`config.mk`:
```
export PLATFORM = asap7
export DESIGN_NAME = button_cmd_arbiter
export DESIGN_NICKNAME = d
export VERILOG_FILES = /design/src/rtl/button_cmd_arbiter.sv
export SDC_FILE = /design/constraint.sdc
export NUM_CORES = 1
export LEC_CHECK = 0
export ABC_AREA = 1
export BUFFER_PORTS_ARGS = -buffer_cell BUFx2_ASAP7_75t_R
export CAP_MARGIN = 20
export CORE_MARGIN = 1
export CORE_UTILIZATION = 45
export CORNER = TC
export CTS_CLUSTER_SIZE = 30
export DETAILED_ROUTE_END_ITERATION = 10
export MAX_ROUTING_LAYER = M5
export PLACE_DENSITY = 0.73
export SLEW_MARGIN = 20
export SYNTH_ARGS = -nofsm -noshare
export SYNTH_HDL_FRONTEND = slang
export SYNTH_SLANG_ARGS = --single-unit
export TNS_END_PERCENT = 100
```
`constraint.sdc`:
```
# times in ps, capacitances in fF
create_clock -name clk -period 240 [get_ports clk]
set_input_delay 0 -clock clk [delete_from_list [all_inputs] [get_ports clk]]
set_output_delay 0 -clock clk [all_outputs]
set_load 2 [all_outputs]
```
`src/rtl/button_cmd_arbiter.sv`:
```
// -----------------------------------------------------------------------------
// button_cmd_arbiter
//   Round-robin arbiter sharing one command-driven resource among N_REQ
//   push-button requesters. Each falling edge of an active-low button level is
//   detected once and queued as a pending request; pending requests are granted
//   one at a time through a start/done handshake.
//
// Ports:
//   clk        in   system clock, all state on rising edge
//   rst        in   asynchronous active-high reset
//   req_n      in   [N_REQ] active-low requester levels (synchronous to clk)
//   done       in   resource finished current command, sampled only in WAIT
//   start      out  one-cycle pulse launching the resource for grant_sel
//   grant_sel  out  [SEL_W] index of the current or last granted requester
//   grant_vec  out  [N_REQ] one-hot grant while busy, else 0
//   busy       out  high in ISSUE and WAIT
//   pending    out  [N_REQ] queued-request bits
//   drop       out  pulse: press arrived while that requester was already queued
//   timeout    out  pulse on watchdog abort (0 unless ARB_TIMEOUT_EN)
//
// Configuration macro:
//   ARB_TIMEOUT_EN  builds a WAIT watchdog of TIMEOUT_CYC cycles.
// -----------------------------------------------------------------------------
module button_cmd_arbiter #(
  parameter int N_REQ       = 4,
  parameter int SEL_W       = 2,
  parameter int TIMEOUT_CYC = 255
) (
  input  logic             clk,
  input  logic             rst,
  input  logic [N_REQ-1:0] req_n,
  input  logic             done,
  output logic             start,
  output logic [SEL_W-1:0] grant_sel,
  output logic [N_REQ-1:0] grant_vec,
  output logic             busy,
  output logic [N_REQ-1:0] pending,
  output logic             drop,
  output logic             timeout
);

  // Reject configurations grant_sel cannot address or the watchdog cannot count.
  if ((2**SEL_W < N_REQ) || (N_REQ < 2) || (N_REQ > 8) || (TIMEOUT_CYC < 1)) begin : g_bad_cfg
    $error("button_cmd_arbiter: illegal parameter set");
  end

  typedef enum logic [1:0] {
    ST_IDLE  = 2'd0,
    ST_ISSUE = 2'd1,
    ST_WAIT  = 2'd2
  } state_t;

  state_t           state_q;
  logic [SEL_W-1:0] last_grant_q;
  logic [SEL_W-1:0] grant_sel_q;
  logic [N_REQ-1:0] grant_vec_q;
  logic             start_q;
  logic             busy_q;
  logic             timeout_q;
  logic [N_REQ-1:0] req_prev_q;
  logic [N_REQ-1:0] pending_q;
  logic [N_REQ-1:0] pending_d;
  logic             drop_q;
  logic             drop_d;
  logic [N_REQ-1:0] press_s;
  logic [N_REQ-1:0] clr_s;
  logic [SEL_W:0]   pick_s;

`ifdef ARB_TIMEOUT_EN
  localparam int CNT_W = $clog2(TIMEOUT_CYC + 1);
  // Value seen in the last permitted WAIT cycle; the abort edge takes it to TIMEOUT_CYC.
  localparam logic [CNT_W-1:0] CNT_LAST = CNT_W'(TIMEOUT_CYC - 1);
  logic [CNT_W-1:0] wait_cnt_q;
`endif

  function automatic logic [N_REQ-1:0] onehot(input logic [SEL_W-1:0] sel);
    return {{(N_REQ-1){1'b0}}, 1'b1} << sel;
  endfunction

  // Returns {found, index} of the first set bit scanning last+1, last+2, ...
  // Scanning from the far end lets the nearest hit overwrite earlier ones.
  function automatic logic [SEL_W:0] rr_pick(input logic [N_REQ-1:0] pend,
                                             input logic [SEL_W-1:0] last);
    logic [SEL_W:0]   res;
    logic [SEL_W-1:0] cand;
    res = {1'b0, {SEL_W{1'b0}}};
    for (int k = N_REQ; k >= 1; k--) begin
      cand = SEL_W'((int'(last) + k) % N_REQ);
      if (pend[cand]) begin
        res = {1'b1, cand};
      end else begin
        res = res;
      end
    end
    return res;
  endfunction

  // Press detection, pending set/clear (set wins) and drop detection.
  always_comb begin
    clr_s     = {N_REQ{1'b0}};
    if (state_q == ST_ISSUE) begin
      clr_s = onehot(grant_sel_q);
    end else begin
      clr_s = {N_REQ{1'b0}};
    end
    press_s   = req_prev_q & ~req_n;
    pending_d = (pending_q & ~clr_s) | press_s;
    drop_d    = |(press_s & pending_q & ~clr_s);
    pick_s    = rr_pick(pending_q, last_grant_q);
  end

  // Button history, request queue and drop pulse registers.
  always_ff @(posedge clk or posedge rst) begin
    if (rst) begin
      req_prev_q <= {N_REQ{1'b1}};
      pending_q  <= {N_REQ{1'b0}};
      drop_q     <= 1'b0;
    end else begin
      req_prev_q <= req_n;
      pending_q  <= pending_d;
      drop_q     <= drop_d;
    end
  end

  // Grant FSM with registered handshake and grant outputs.
  always_ff @(posedge clk or posedge rst) begin
    if (rst) begin
      state_q      <= ST_IDLE;
      last_grant_q <= SEL_W'(N_REQ - 1);
      grant_sel_q  <= {SEL_W{1'b0}};
      grant_vec_q  <= {N_REQ{1'b0}};
      start_q      <= 1'b0;
      busy_q       <= 1'b0;
      timeout_q    <= 1'b0;
`ifdef ARB_TIMEOUT_EN
      wait_cnt_q   <= {CNT_W{1'b0}};
`endif
    end else begin
      timeout_q <= 1'b0;
      case (state_q)
        ST_IDLE: begin
          if (pick_s[SEL_W]) begin
            grant_sel_q <= pick_s[SEL_W-1:0];
            grant_vec_q <= onehot(pick_s[SEL_W-1:0]);
            start_q     <= 1'b1;
            busy_q      <= 1'b1;
            state_q     <= ST_ISSUE;
          end else begin
            grant_vec_q <= {N_REQ{1'b0}};
            start_q     <= 1'b0;
            busy_q      <= 1'b0;
            state_q     <= ST_IDLE;
          end
        end
        ST_ISSUE: begin
          // done is deliberately ignored here; the command has only just launched.
          start_q <= 1'b0;
          state_q <= ST_WAIT;
`ifdef ARB_TIMEOUT_EN
          wait_cnt_q <= {CNT_W{1'b0}};
`endif
        end
        ST_WAIT: begin
          if (done) begin
            last_grant_q <= grant_sel_q;
            grant_vec_q  <= {N_REQ{1'b0}};
            busy_q       <= 1'b0;
            state_q      <= ST_IDLE;
`ifdef ARB_TIMEOUT_EN
          end else if (wait_cnt_q == CNT_LAST) begin
            // Abandon the command; the request is not requeued.
            wait_cnt_q   <= wait_cnt_q + {{(CNT_W-1){1'b0}}, 1'b1};
            timeout_q    <= 1'b1;
            last_grant_q <= grant_sel_q;
            grant_vec_q  <= {N_REQ{1'b0}};
            busy_q       <= 1'b0;
            state_q      <= ST_IDLE;
          end else begin
            wait_cnt_q   <= wait_cnt_q + {{(CNT_W-1){1'b0}}, 1'b1};
            state_q      <= ST_WAIT;
          end
`else
          end else begin
            state_q      <= ST_WAIT;
          end
`endif
        end
        default: begin
          grant_vec_q <= {N_REQ{1'b0}};
          start_q     <= 1'b0;
          busy_q      <= 1'b0;
          state_q     <= ST_IDLE;
        end
      endcase
    end
  end

  assign start     = start_q;
  assign grant_sel = grant_sel_q;
  assign grant_vec = grant_vec_q;
  assign busy      = busy_q;
  assign pending   = pending_q;
  assign drop      = drop_q;
  assign timeout   = timeout_q;

endmodule

```
# == After elaboration in Yosys (flattened, before gate mapping) ==
# Cells that the tools add are included.
# W data, S select, Z words.
# op_classes
n_addsub,4
magnitude_cmp,4
n_eq_ne,3
shift,2
n_mux,23
n_bitwise,8
reduce_logical,5
# ops
op,count
$and A4 B4 Y4,4
$lt A2 B3 Y1 const B,4
$mux W3,4
$mux W4,3
$pmux W4 S3,1
$bmux W1 S2,4
$not A4 Y4,2
$shl A1 B2 Y4 const A,2
$mux W1,7
$pmux W2 S3,1
$reduce_and A2 Y1,3
$add A2 B1 Y2 const B,2
$add A2 B2 Y2 const B,2
$or A4 B4 Y4,1
$reduce_or A4 Y1,1
$pmux W1 S3,1
$eq A2 B1 Y1 const B,1
$eq A2 B2 Y1 const B,1
$logic_not A2 Y1,1
$mux W2,1
$ne A2 B2 Y1 const B,1
$pmux W1 S2,1
$not A1 Y1,1
# word_totals
register_bits,21
input_bits,7
out_inout_bits,14
elab_cells,58

# == Depth between registers and ports, before layout ==
# Gate-level depths: netlist (run 1).
# logic_depth
depth_word,10
depth_mapped,10
ltp_nobuf,9

# == Least setup slack after synthesis (run 1) ==
# OpenSTA, ideal clock, no wires.
# synth_timing
kind,reg2reg
start,register last_grant_q[0]
end,"register grant_vec_q[3], in the netlist grant_vec[3]"
setup_time_ps,27.6
t_arrival_ps,233.0
required_time_ps,212.4
path_slack_ps,-20.6
stages_incl_launch_ff,9
path_buffers,2
synth_period_minus_slack_ps,260.6
path_cell_list,DFFASRHQNx1 > BUFx12f > NOR2x1 > NOR2x2 > NAND2x1 > OA211x2 > BUFx12f > NAND3x2 > OAI21x1
# synth_between
elab_chain_len,10
elab_cells_between_ends,19
cone_classes,add/sub (4); shift (1); mux (14)
# synth_lines
element,line_no,source
"start, declared",54,logic [SEL_W-1:0] last_grant_q;
"start signal, assigned",129,last_grant_q <= SEL_W'(N_REQ - 1);
"start signal, assigned",165,last_grant_q <= grant_sel_q;
$add A2 B1 Y2,88,cand = SEL_W'((int'(last) + k) % N_REQ);
$bmux W1 S2,89,if (pend[cand]) begin
$mux W1 (not written as such),89,
$mux W3 (3 in a row),89,
$mux W3 *,89,
$shl A1 B2 Y4,77,"return {{(N_REQ-1){1'b0}}, 1'b1} << sel;"
$mux W4 *,142,if (pick_s[SEL_W]) begin
$pmux W4 S3 *,140,case (state_q)
"end signal, assigned",144,grant_vec_q <= onehot(pick_s[SEL_W-1:0]);
"end signal, assigned",149,grant_vec_q <= {N_REQ{1'b0}};
"end signal, assigned",166,grant_vec_q <= {N_REQ{1'b0}};
"end, declared",56,logic [N_REQ-1:0] grant_vec_q;
# Mark *: on every way between the ends. The rest lies on a longest branch, timed or not. The select of a mux whose other input is x is not followed.
# A chain may end at the register's enable or synchronous reset.

# == Final worst setup path (run 1) ==
# layout_timing
start,register last_grant_q[0]
end,"register grant_vec_q[1], in the netlist grant_vec[1]"
# Same word-level chain as after synthesis.

==> results of run 1 <==
[layer usage]
metal / up-vias / part of all wire, %
M7: - / 0
M6: 0 / 0
M5: 0 / 5.0
M4: 19 / 6.0
M3: 57 / 55
M2: 709 / 34
M1: 542 / -
[worst max path at each step]
| stage | from | end | slack, ps | cells after the start |
|---|---|---|---|---|
| finish | last_grant_q[0] | grant_vec[1] | -41 | 10 |
| global route | last_grant_q[0] | grant_vec[1] | -52 | 10 |
| CTS | last_grant_q[0] | grant_vec[1] | -42 | 10 |
| detailed placement | last_grant_q[0] | grant_vec[1] | -44 | 10 |
| global placement | last_grant_q[0] | grant_vec[1] | -38 | 10 |
| floorplan | last_grant_q[0] | grant_vec[3] | -20 | 8 |
[where the power goes]
group          switching, mW  internal, mW
Sequential            0.0314         0.150
Combinational          0.333         0.248
Clock                 0.0304        0.0171
Total                  0.395         0.414
[cells in the final DEF (no fill, tap or decap)]
cell | Yosys | final
BUFx2 | 2 | 41
INVx1 | 25 | 25
DFFASRHQNx1 | 21 | 21
TIEHIx1 | 1 | 21
NOR2x1 | 18 | 17
NAND2x1 | 16 | 16
OAI21x1 | 13 | 13
BUFx3 | 0 | 13
AO21x1 | 11 | 11
NOR2x2 | 5 | 6
AND3x1 | 5 | 5
AND2x2 | 4 | 4
OA21x2 | 4 | 4
AOI21x1 | 3 | 3
INVx2 | 2 | 2
BUFx6f | 0 | 2
INVx8 | 1 | 1
XNOR2x1 | 1 | 1
XOR2x2 | 1 | 1
OA211x2 | 1 | 1
NAND3x2 | 1 | 1
OR4x1 | 1 | 1
TIELOx1 | 1 | 1
[state kept, by name, indices dropped and copies added (netlist names)]
name / cells
req_prev_q: 4
grant_sel: 2
state_q: 2
last_grant_q: 2
drop: 1
grant_vec: 4
start: 1
busy: 1
pending: 4
[final cells by class]
type,instances,area (um2)
fill,199,14.9
multi-input combinational,84,8.63
sequential,21,7.96
timing repair buffer,52,4.13
inverter,28,1.36
tap,46,1.34
tie,22,0.962
clock buffer,4,0.292
[critical path, cell delays in order, from the launching register on]
cell,delay [ps]
DFFASRHQNx1,73
BUFx6f,30
INVx8,11
NOR2x2,17
NOR2x2,18
NOR2x1,18
AO21x1,22
NAND2x1,10
AOI21x1,29
INVx2,16
OAI21x1,14
[per-stage QoR]
stage / instances / setup TNS, ps / total power [mW] / hold slack, ps / worst slack (ps)
2_1_floorplan: 159 / -94.2 / 0.657 / -10.4 / -19.6
3_3_place_gp: 233 / -240 / 0.751 / 6.60 / -38.5
3_5_place_dp: 233 / -270 / 0.757 / 6.94 / -44.0
4_1_cts: 254 / -297 / 0.811 / 0.116 / -42.1
5_1_grt: 257 / -374 / 0.840 / 2.01 / -51.8
6_report: 257 / -298 / 0.809 / 3.64 / -41.1
[kinds of logic (layout without fill, tap and decap cells)]
logic type      after synthesis  count (layout)  synth area share (%)
other cells                   2              22                 0.469
flops                        21              21                  42.7
simple gates                 50              50                  26.2
compound gates               32              32                  18.0
xor+xnor                      2               2                  1.80
buf+inv                      32              84                  10.9
[timing repair]
action                                  4_1_cts  5_1_grt
resized for setup                             1        0
gates cloned                                  1        0
endpoints found under the hold margin        22        2
hold buffers                                 16        2
setup buffers                                 0        1
pin swaps                                    10        3
endpoints found under the setup margin        9        9
==> flow_summary.toml, run 1 <==
[logic_synthesis]
netlist.area_leader.share_pct = 42.7
yosysTopAreaCell = "DFFASRHQNx1"
synth.cells.most_frequent = "25 x INVx1, 21 x DFFASRHQNx1, 18 x NOR2x1"
netlist_area_um2 = 18.6
syn_inst = 139
synthMostInstantiatedCell = "INVx1"
ys_types = 22
synth_seq_cells = 21
synth.avg_cell_area_um2 = 0.134
synthArstFlopShare_pct = 100
synth_top_flop_cell = "DFFASRHQNx1"
yosys-top-cells-area = "DFFASRHQNx1 43%, NOR2x1 8.4%, OAI21x1 8.1%"
yosysWarnings = 1
yosysSeqAreaShare_pct = 42.7

[die]
dieArea_um2 = 71.2
fp.dieW_um = 8.44
start_util_pct = 47.1
ios = 21
rows = 23
core-area_um2 = 39.6
fp.dieH_um = 8.44

[finish]
area_growth_syn_to_layout_pct = 32.3
drive_gt1_share_pct = 36.0
stdcell_area_um2 = 24.7
fin_nets = 219
diodes = 0
final_util_pct = 62.3

[worst_setup_path]
rr_startpoint = "last_grant_q[0]"
ff2ff_path_depth = 10
start_kind = "register"
cp.arrival_ps = 309
worstPathMaxFanout = 5
rr_endpoint = "grant_vec[1]"
r2r_slack_ps = -41
critPathRequiredTime_ps = 268
path_class = "register to register"
end_kind = "register"

[sta]
fmax_ghz = 3.56
grt_setup_unrepaired = "yes"
finalHoldViolCount = 0
slew_violations = 0
tightest_slew_ps = 120
finalCritPeriodShare_pct = 117
finalClockSkew_ps = 4.34
setup_ws_ps = -41.1
max-slew-margin-rel_pct = 62.5
finalCriticalPeriod_ps = 281
finalSetupViolCount = 9

[route]
drt-initial-drc-count = 10
routed_wl_um = 319
vias = 1327
wl_m4_um = 19
drc_errors = 0
dr.pass1.iters = 2
wl_m2_um = 107
postRouteAntennaNets = 0
avgRoutedWirePerCell_um = 1.24
wl_m3_um = 176
avgViaCountPerCell = 5.16

[clocking]
cts.sinks = 21
h-tree-depth = 1
cts_inserted_buffers = 3
clk-insertion-delay-late_ps = 47
clockRootBuffer = "BUFx2"
clk_path_buf_depth = 2
cts_tree = "done"
clk_pin_slew_ps = 35

[global_route]
grt_max_degree = 13
grt_use_total_pct = 7.66
m3_usage_pct = 13.4
grt_pass1_vias = 1247
grt.overflow.total = 0
grt.m4_usage_pct = 1.44
grt_pass1_wl_um = 518
top_usage_layer = "M3"
m2_usage_pct = 11.3

[job]
cap_violations = 0

[outcome]
violations = "setup timing"
outcome = "complete, but fails checks"

[power_and_ir_drop]
powerDensity_nw_per_um2 = 32800
power_leakage_nw = 16.1
peakVddDrop_v = 0.0101

[hold_path]
min_to = "state_q[1]"
hp-class = "input pin to register"
hold_start = "done"
hold_depth = 4

[placed_design]
gp_congestion = 0.538
io_buffers = 19
dpl_cell_area_um2 = 22.9
dpl.hpwl_um = 256
(Power assumes the default switching activity.)
==> run 2: changes to the inputs <==
--- a/config.mk
+++ b/config.mk
@@ -14,7 +14,8 @@
 export CTS_CLUSTER_SIZE = 30
 export DETAILED_ROUTE_END_ITERATION = 10
 export MAX_ROUTING_LAYER = M5
-export PLACE_DENSITY = 0.73
+export PLACE_DENSITY = 0.71
+export SETUP_SLACK_MARGIN = 20.0
 export SLEW_MARGIN = 20
 export SYNTH_ARGS = -nofsm -noshare
 export SYNTH_HDL_FRONTEND = slang
==> constraint.sdc (replaced) <==
# times in ps, capacitances in fF
create_clock -name clk -period 270 [get_ports clk]
set_input_delay 0 -clock clk [delete_from_list [all_inputs] [get_ports clk]]
set_output_delay 0 -clock clk [all_outputs]
set_load 2 [all_outputs]
==> flow_summary.toml, run 2 (same netlist as run 1, synthesis figures left out) <==
[sta]
finalCritPeriodShare_pct = 103
tightest_slew_ps = 135
finalClockSkew_ps = 4.45
slew_violations = 0
max-slew-margin-rel_pct = 57.8
grt_setup_unrepaired = "yes"
finalHoldViolCount = 0
finalCriticalPeriod_ps = 279
fmax_ghz = 3.58
hold_slack_ps = 2.23
setup_ws_ps = -9.03
finalSetupViolCount = 8

[power_and_ir_drop]
power_leakage_nw = 15.8
powerDensity_nw_per_um2 = 29000
peakVddDrop_v = 0.00906
power_mw = 0.710

[clocking]
cts_tree = "done"
cts.sinks = 21
clockRootBuffer = "BUFx2"
cts_inserted_buffers = 3
h-tree-depth = 1
clk_pin_slew_ps = 35
clk_path_buf_depth = 2
clk-insertion-delay-late_ps = 47

[worst_setup_path]
end_kind = "register"
rr_startpoint = "last_grant_q[0]"
rr_endpoint = "grant_vec[0]"
start_kind = "register"
ff2ff_path_depth = 10
worstPathMaxFanout = 5
startpoint = "last_grant_q[0]"
r2r_slack_ps = -9
critPathRequiredTime_ps = 299
endpoint = "grant_vec[0]"
path_class = "register to register"
cp.arrival_ps = 308

[global_route]
grt_pass1_vias = 1306
grt_max_degree = 15
grt_use_total_pct = 7.85
grt.overflow.total = 0
grt_pass1_wl_um = 539

[finish]
final_cell_mix = "42 x BUFx2, 25 x INVx1, 21 x DFFASRHQNx1, 21 x TIEHIx1, 17 x NOR2x1"
final_common_cell = "BUFx2"
nFillCells = 211
area_growth_syn_to_layout_pct = 31.4
fin_nets = 218
diodes = 0
drive_gt1_share_pct = 35.7

[hold_path]
hp-class = "input pin to register"
hold_depth = 4

[route]
postRouteAntennaNets = 0
wl_m3_um = 159
avgViaCountPerCell = 5.13
drc_errors = 0
dr.pass1.iters = 4
avgRoutedWirePerCell_um = 1.21
vias = 1313
drt-initial-drc-count = 3
wl_m4_um = 13
routed_wl_um = 309
wl_m2_um = 118

[die]
fp.dieH_um = 8.44
dieArea_um2 = 71.2
fp.dieW_um = 8.44
start_util_pct = 47.1
core-area_um2 = 39.6
rows = 23
ios = 21

[outcome]
outcome = "complete, but fails checks"
violations = "setup timing"

[placed_design]
gp_congestion = 0.524
dpl.hpwl_um = 248
io_buffers = 19

[job]
cap_violations = 0
==> run 2: changes by cell type in the layout (fill, tap and decap cells not counted), sizes merged <==
cell  before  now
BUF       56   55
==> run 2: routing by layer <==
layer	share of wire, %	GRT usage [%]
M5	5.2	2.52
M2	38	12.4
M4	4.2	1.32
M3	51	12.9
M6	0	-
M7	0	-
==> run 2: worst min-delay path by stage <==
stage | from | to
2_1_floorplan | req_n[0] | req_prev_q[0]
3_3_place_gp | req_n[3] | req_prev_q[3]
3_5_place_dp | req_n[2] | req_prev_q[2]
4_1_cts | req_n[1] | req_prev_q[1]
5_1_grt | done | state_q[1]
6_report | done | state_q[1]
==> run 2: power breakdown <==
part | total (mW) | switching [mW] | internal (mW) | leakage [nW]
clock network | 0.0421 | 0.0270 | 0.0152 | 0.273
logic | 0.504 | 0.290 | 0.214 | 11.8
registers | 0.164 | 0.0313 | 0.133 | 3.72
total | 0.710 | 0.349 | 0.362 | 15.8
==> run 2: metrics by stage <==
stage | utilization (%) | TNS [ps] | std cells | instance area, um2 | setup slack, ps
CTS | 61.3 | -47.5 | 253 | 24.3 | -8.71
floorplan | - | 0 | 159 | 19.6 | 10.4
global placement | 56.6 | -16.8 | 228 | 22.4 | -8.76
detailed placement | 56.6 | -31.8 | 228 | 22.4 | -11.9
finish | 61.9 | -48.7 | 256 | 24.5 | -9.03
global route | 61.9 | -140 | 256 | 24.5 | -22.0
==> run 2: worst max-delay path, cell delays in order (launching register included) <==
cell and delay (ps):
DFFASRHQNx1 75, BUFx6f 32, INVx8 12, NOR2x2 15
BUFx3 24, OAI21x1 13, NAND2x1 12, AOI21x1 20
AND2x2 25, OAI21x1 14, OAI21x1 17
==> run 2: area by class of cell <==
type / instances / area (um2) / share of cell area, %
clock buffer: 4 / 0.292 / 1.19
inverter: 28 / 1.36 / 5.53
multi-input combinational: 84 / 8.63 / 35.2
sequential: 21 / 7.96 / 32.5
tap: 46 / 1.34 / 5.47
tie: 22 / 0.962 / 3.93
timing repair buffer: 51 / 3.97 / 16.2
==> run 2: timing repair <==
item | in CTS | in global routing
gates cloned | 1 | 0
setup buffers | 3 | 1
hold buffers | 17 | 2
endpoints found under the hold margin | 24 | 2
setup endpoints to repair | 9 | 9
pin swaps | 15 | 4
resized for setup | 1 | 0
==> run 3: changes to the inputs <==
==> constraint.sdc (replaced) <==
# times in ps, capacitances in fF
create_clock -name clk -period 260 [get_ports clk]
set_input_delay 0 -clock clk [delete_from_list [all_inputs] [get_ports clk]]
set_output_delay 0 -clock clk [all_outputs]
set_load 2 [all_outputs]
==> flow_summary.toml, run 3 (same netlist as run 1, synthesis figures left out) <==
[job]
cap_violations = 0

[power_and_ir_drop]
power_frac_clock_pct = 5.8
p_int_mw = 0.389
power.share.switching_pct = 48.3
power_mw = 0.753
share_comb_of_total_power_pct = 71.8
netSwitchingPower_mw = 0.364
powerDensity_nw_per_um2 = 30300
peakVddDrop_v = 0.00876
seq_power_share_pct = 22.4
power_leakage_nw = 16.2

[route]
postRouteAntennaNets = 0
avgRoutedWirePerCell_um = 1.22
drt-initial-drc-count = 8
dr.pass1.iters = 2
routed_wl_um = 315
drc_errors = 0
vias = 1318
avgViaCountPerCell = 5.09

[sta]
finalSetupViolCount = 8
fmax_ghz = 3.73
max-slew-margin-rel_pct = 58.0
finalHoldViolCount = 0
finalCriticalPeriod_ps = 268
grt_setup_unrepaired = "yes"
finalCritPeriodShare_pct = 103
tightest_slew_ps = 134
slew_violations = 0
finalClockSkew_ps = 4.42
fin_setup_tns_ps = -41.1
setup_ws_ps = -7.81

[die]
rows = 23
core-area_um2 = 39.6
start_util_pct = 47.1
fp.dieW_um = 8.44
dieArea_um2 = 71.2
ios = 21
fp.dieH_um = 8.44

[clocking]
cts.sinks = 21
cts_inserted_buffers = 3
clk_pin_slew_ps = 35
cts_resized = 0
h-tree-depth = 1
clockRootBuffer = "BUFx2"
clk-insertion-delay-late_ps = 47
clk_path_buf_depth = 2
cts_tree = "done"

[worst_setup_path]
worstPathMaxFanout = 8
cp.depth = 10
cp_cell_sequence = "BUFx6f, INVx8, NOR2x2, NOR2x2, NOR2x1, AO21x1, NAND2x1, AOI21x1, INVx2, OAI21x1"
slowest_stage = "DFFASRHQNx1"
cp.arrival_ps = 297
end_kind = "register"
worst-path-buf-inv = 3
start_kind = "register"
ff2ff_path_depth = 10
path_delay_family = "compound AO/OA/AOI/OAI gates"
worst_path_most_repeated_cell = "NOR2x2"
critPathRequiredTime_ps = 289
slowest_delay_ps = 64
path_class = "register to register"

[hold_path]
hold_depth = 4
hp-class = "input pin to register"

[global_route]
m3_usage_pct = 13.6
top_usage_layer = "M3"
grt.overflow.total = 0
grt.m4_usage_pct = 1.68
grt_pass1_wl_um = 566
m2_usage_pct = 12.7
grt_pass1_vias = 1338
grt_use_total_pct = 8.24
grt_max_degree = 15

[finish]
final_cell_mix = "42 x BUFx2, 25 x INVx1, 21 x DFFASRHQNx1, 21 x TIEHIx1, 17 x NOR2x1"
drive_gt1_share_pct = 36.6
nFillCells = 218
fin_cells = 259
diodes = 0
area_growth_syn_to_layout_pct = 33.1
final_common_cell = "BUFx2"
stdcell_area_um2 = 24.8
fin_nets = 221

[placed_design]
dpl_cell_area_um2 = 22.7
gp_congestion = 0.523
dp.cells = 232
dpl.hpwl_um = 249
io_buffers = 19

[outcome]
violations = "setup timing"
outcome = "complete, but fails checks"
==> run 3: cell types whose count changed in the layout (fill, tap and decap cells not counted) <==
cell    delta
BUFx6f     +1
BUFx3      +2
==> run 3: power by group through the flow <==
stage	Sequential, mW	Clock [mW]	Combinational [mW]
finish	0.169	0.0436	0.541
floorplan	0.170	0	0.436
detailed placement	0.172	0	0.520
global placement	0.172	0	0.515
CTS	0.169	0.0443	0.537
global route	0.171	0.0469	0.570
==> run 3: cell type report <==
cell class              instances  area, um2  share of cell area (%)
clock buffers                   4      0.292                    1.17
repair buffers                 54       4.29                    17.3
flip-flops and latches         21       7.96                    32.1
inverters                      28       1.36                    5.46
well taps                      46       1.34                    5.40
tie cells                      22      0.962                    3.88
multi-input cells              84       8.63                    34.8
==> run 3: per-layer routing <==
layer,vias up,wire length [um]
M1,547,-
M2,697,113
M3,52,162
M4,22,20
M5,0,17
M6,0,0
M7,-,0
==> run 3: what timing repair did <==
item / in CTS / in global routing
pin swaps: 13 / 5
setup endpoints to repair: 9 / 9
endpoints found under the hold margin: 24 / 1
setup buffers: 2 / 2
hold buffers: 18 / 1
==> run 3: worst paths after layout <==
kind / startpoint / end / slack [ps]
hold / removal: done / state_q[1] / 3
min in group asynchronous: rst / busy / 11
setup reg to reg: last_grant_q[0] / grant_vec[1] / -8
max in group asynchronous: rst / grant_sel[0] / 167
hold reg to reg: grant_sel[0] / grant_sel[0] / 67
setup / recovery: last_grant_q[0] / grant_vec[1] / -8
==> run 3: worst register-to-register path, stage delays in order (launching register included) <==
cell and delay [ps]:
DFFASRHQNx1 64, BUFx6f 29, INVx8 13, NOR2x2 16
NOR2x2 18, NOR2x1 17, AO21x1 22, NAND2x1 10
AOI21x1 29, INVx2 18, OAI21x1 15
==> run 3: metrics by stage <==
stage	utilization [%]	hold WS [ps]	setup slack, ps
finish	62.7	3.24	-7.81
detailed placement	57.5	6.69	-14.7
global route	62.7	1.88	-19.8
global placement	57.5	6.62	-10.8
floorplan	-	-10.4	0.399
CTS	62.1	0.233	-9.37
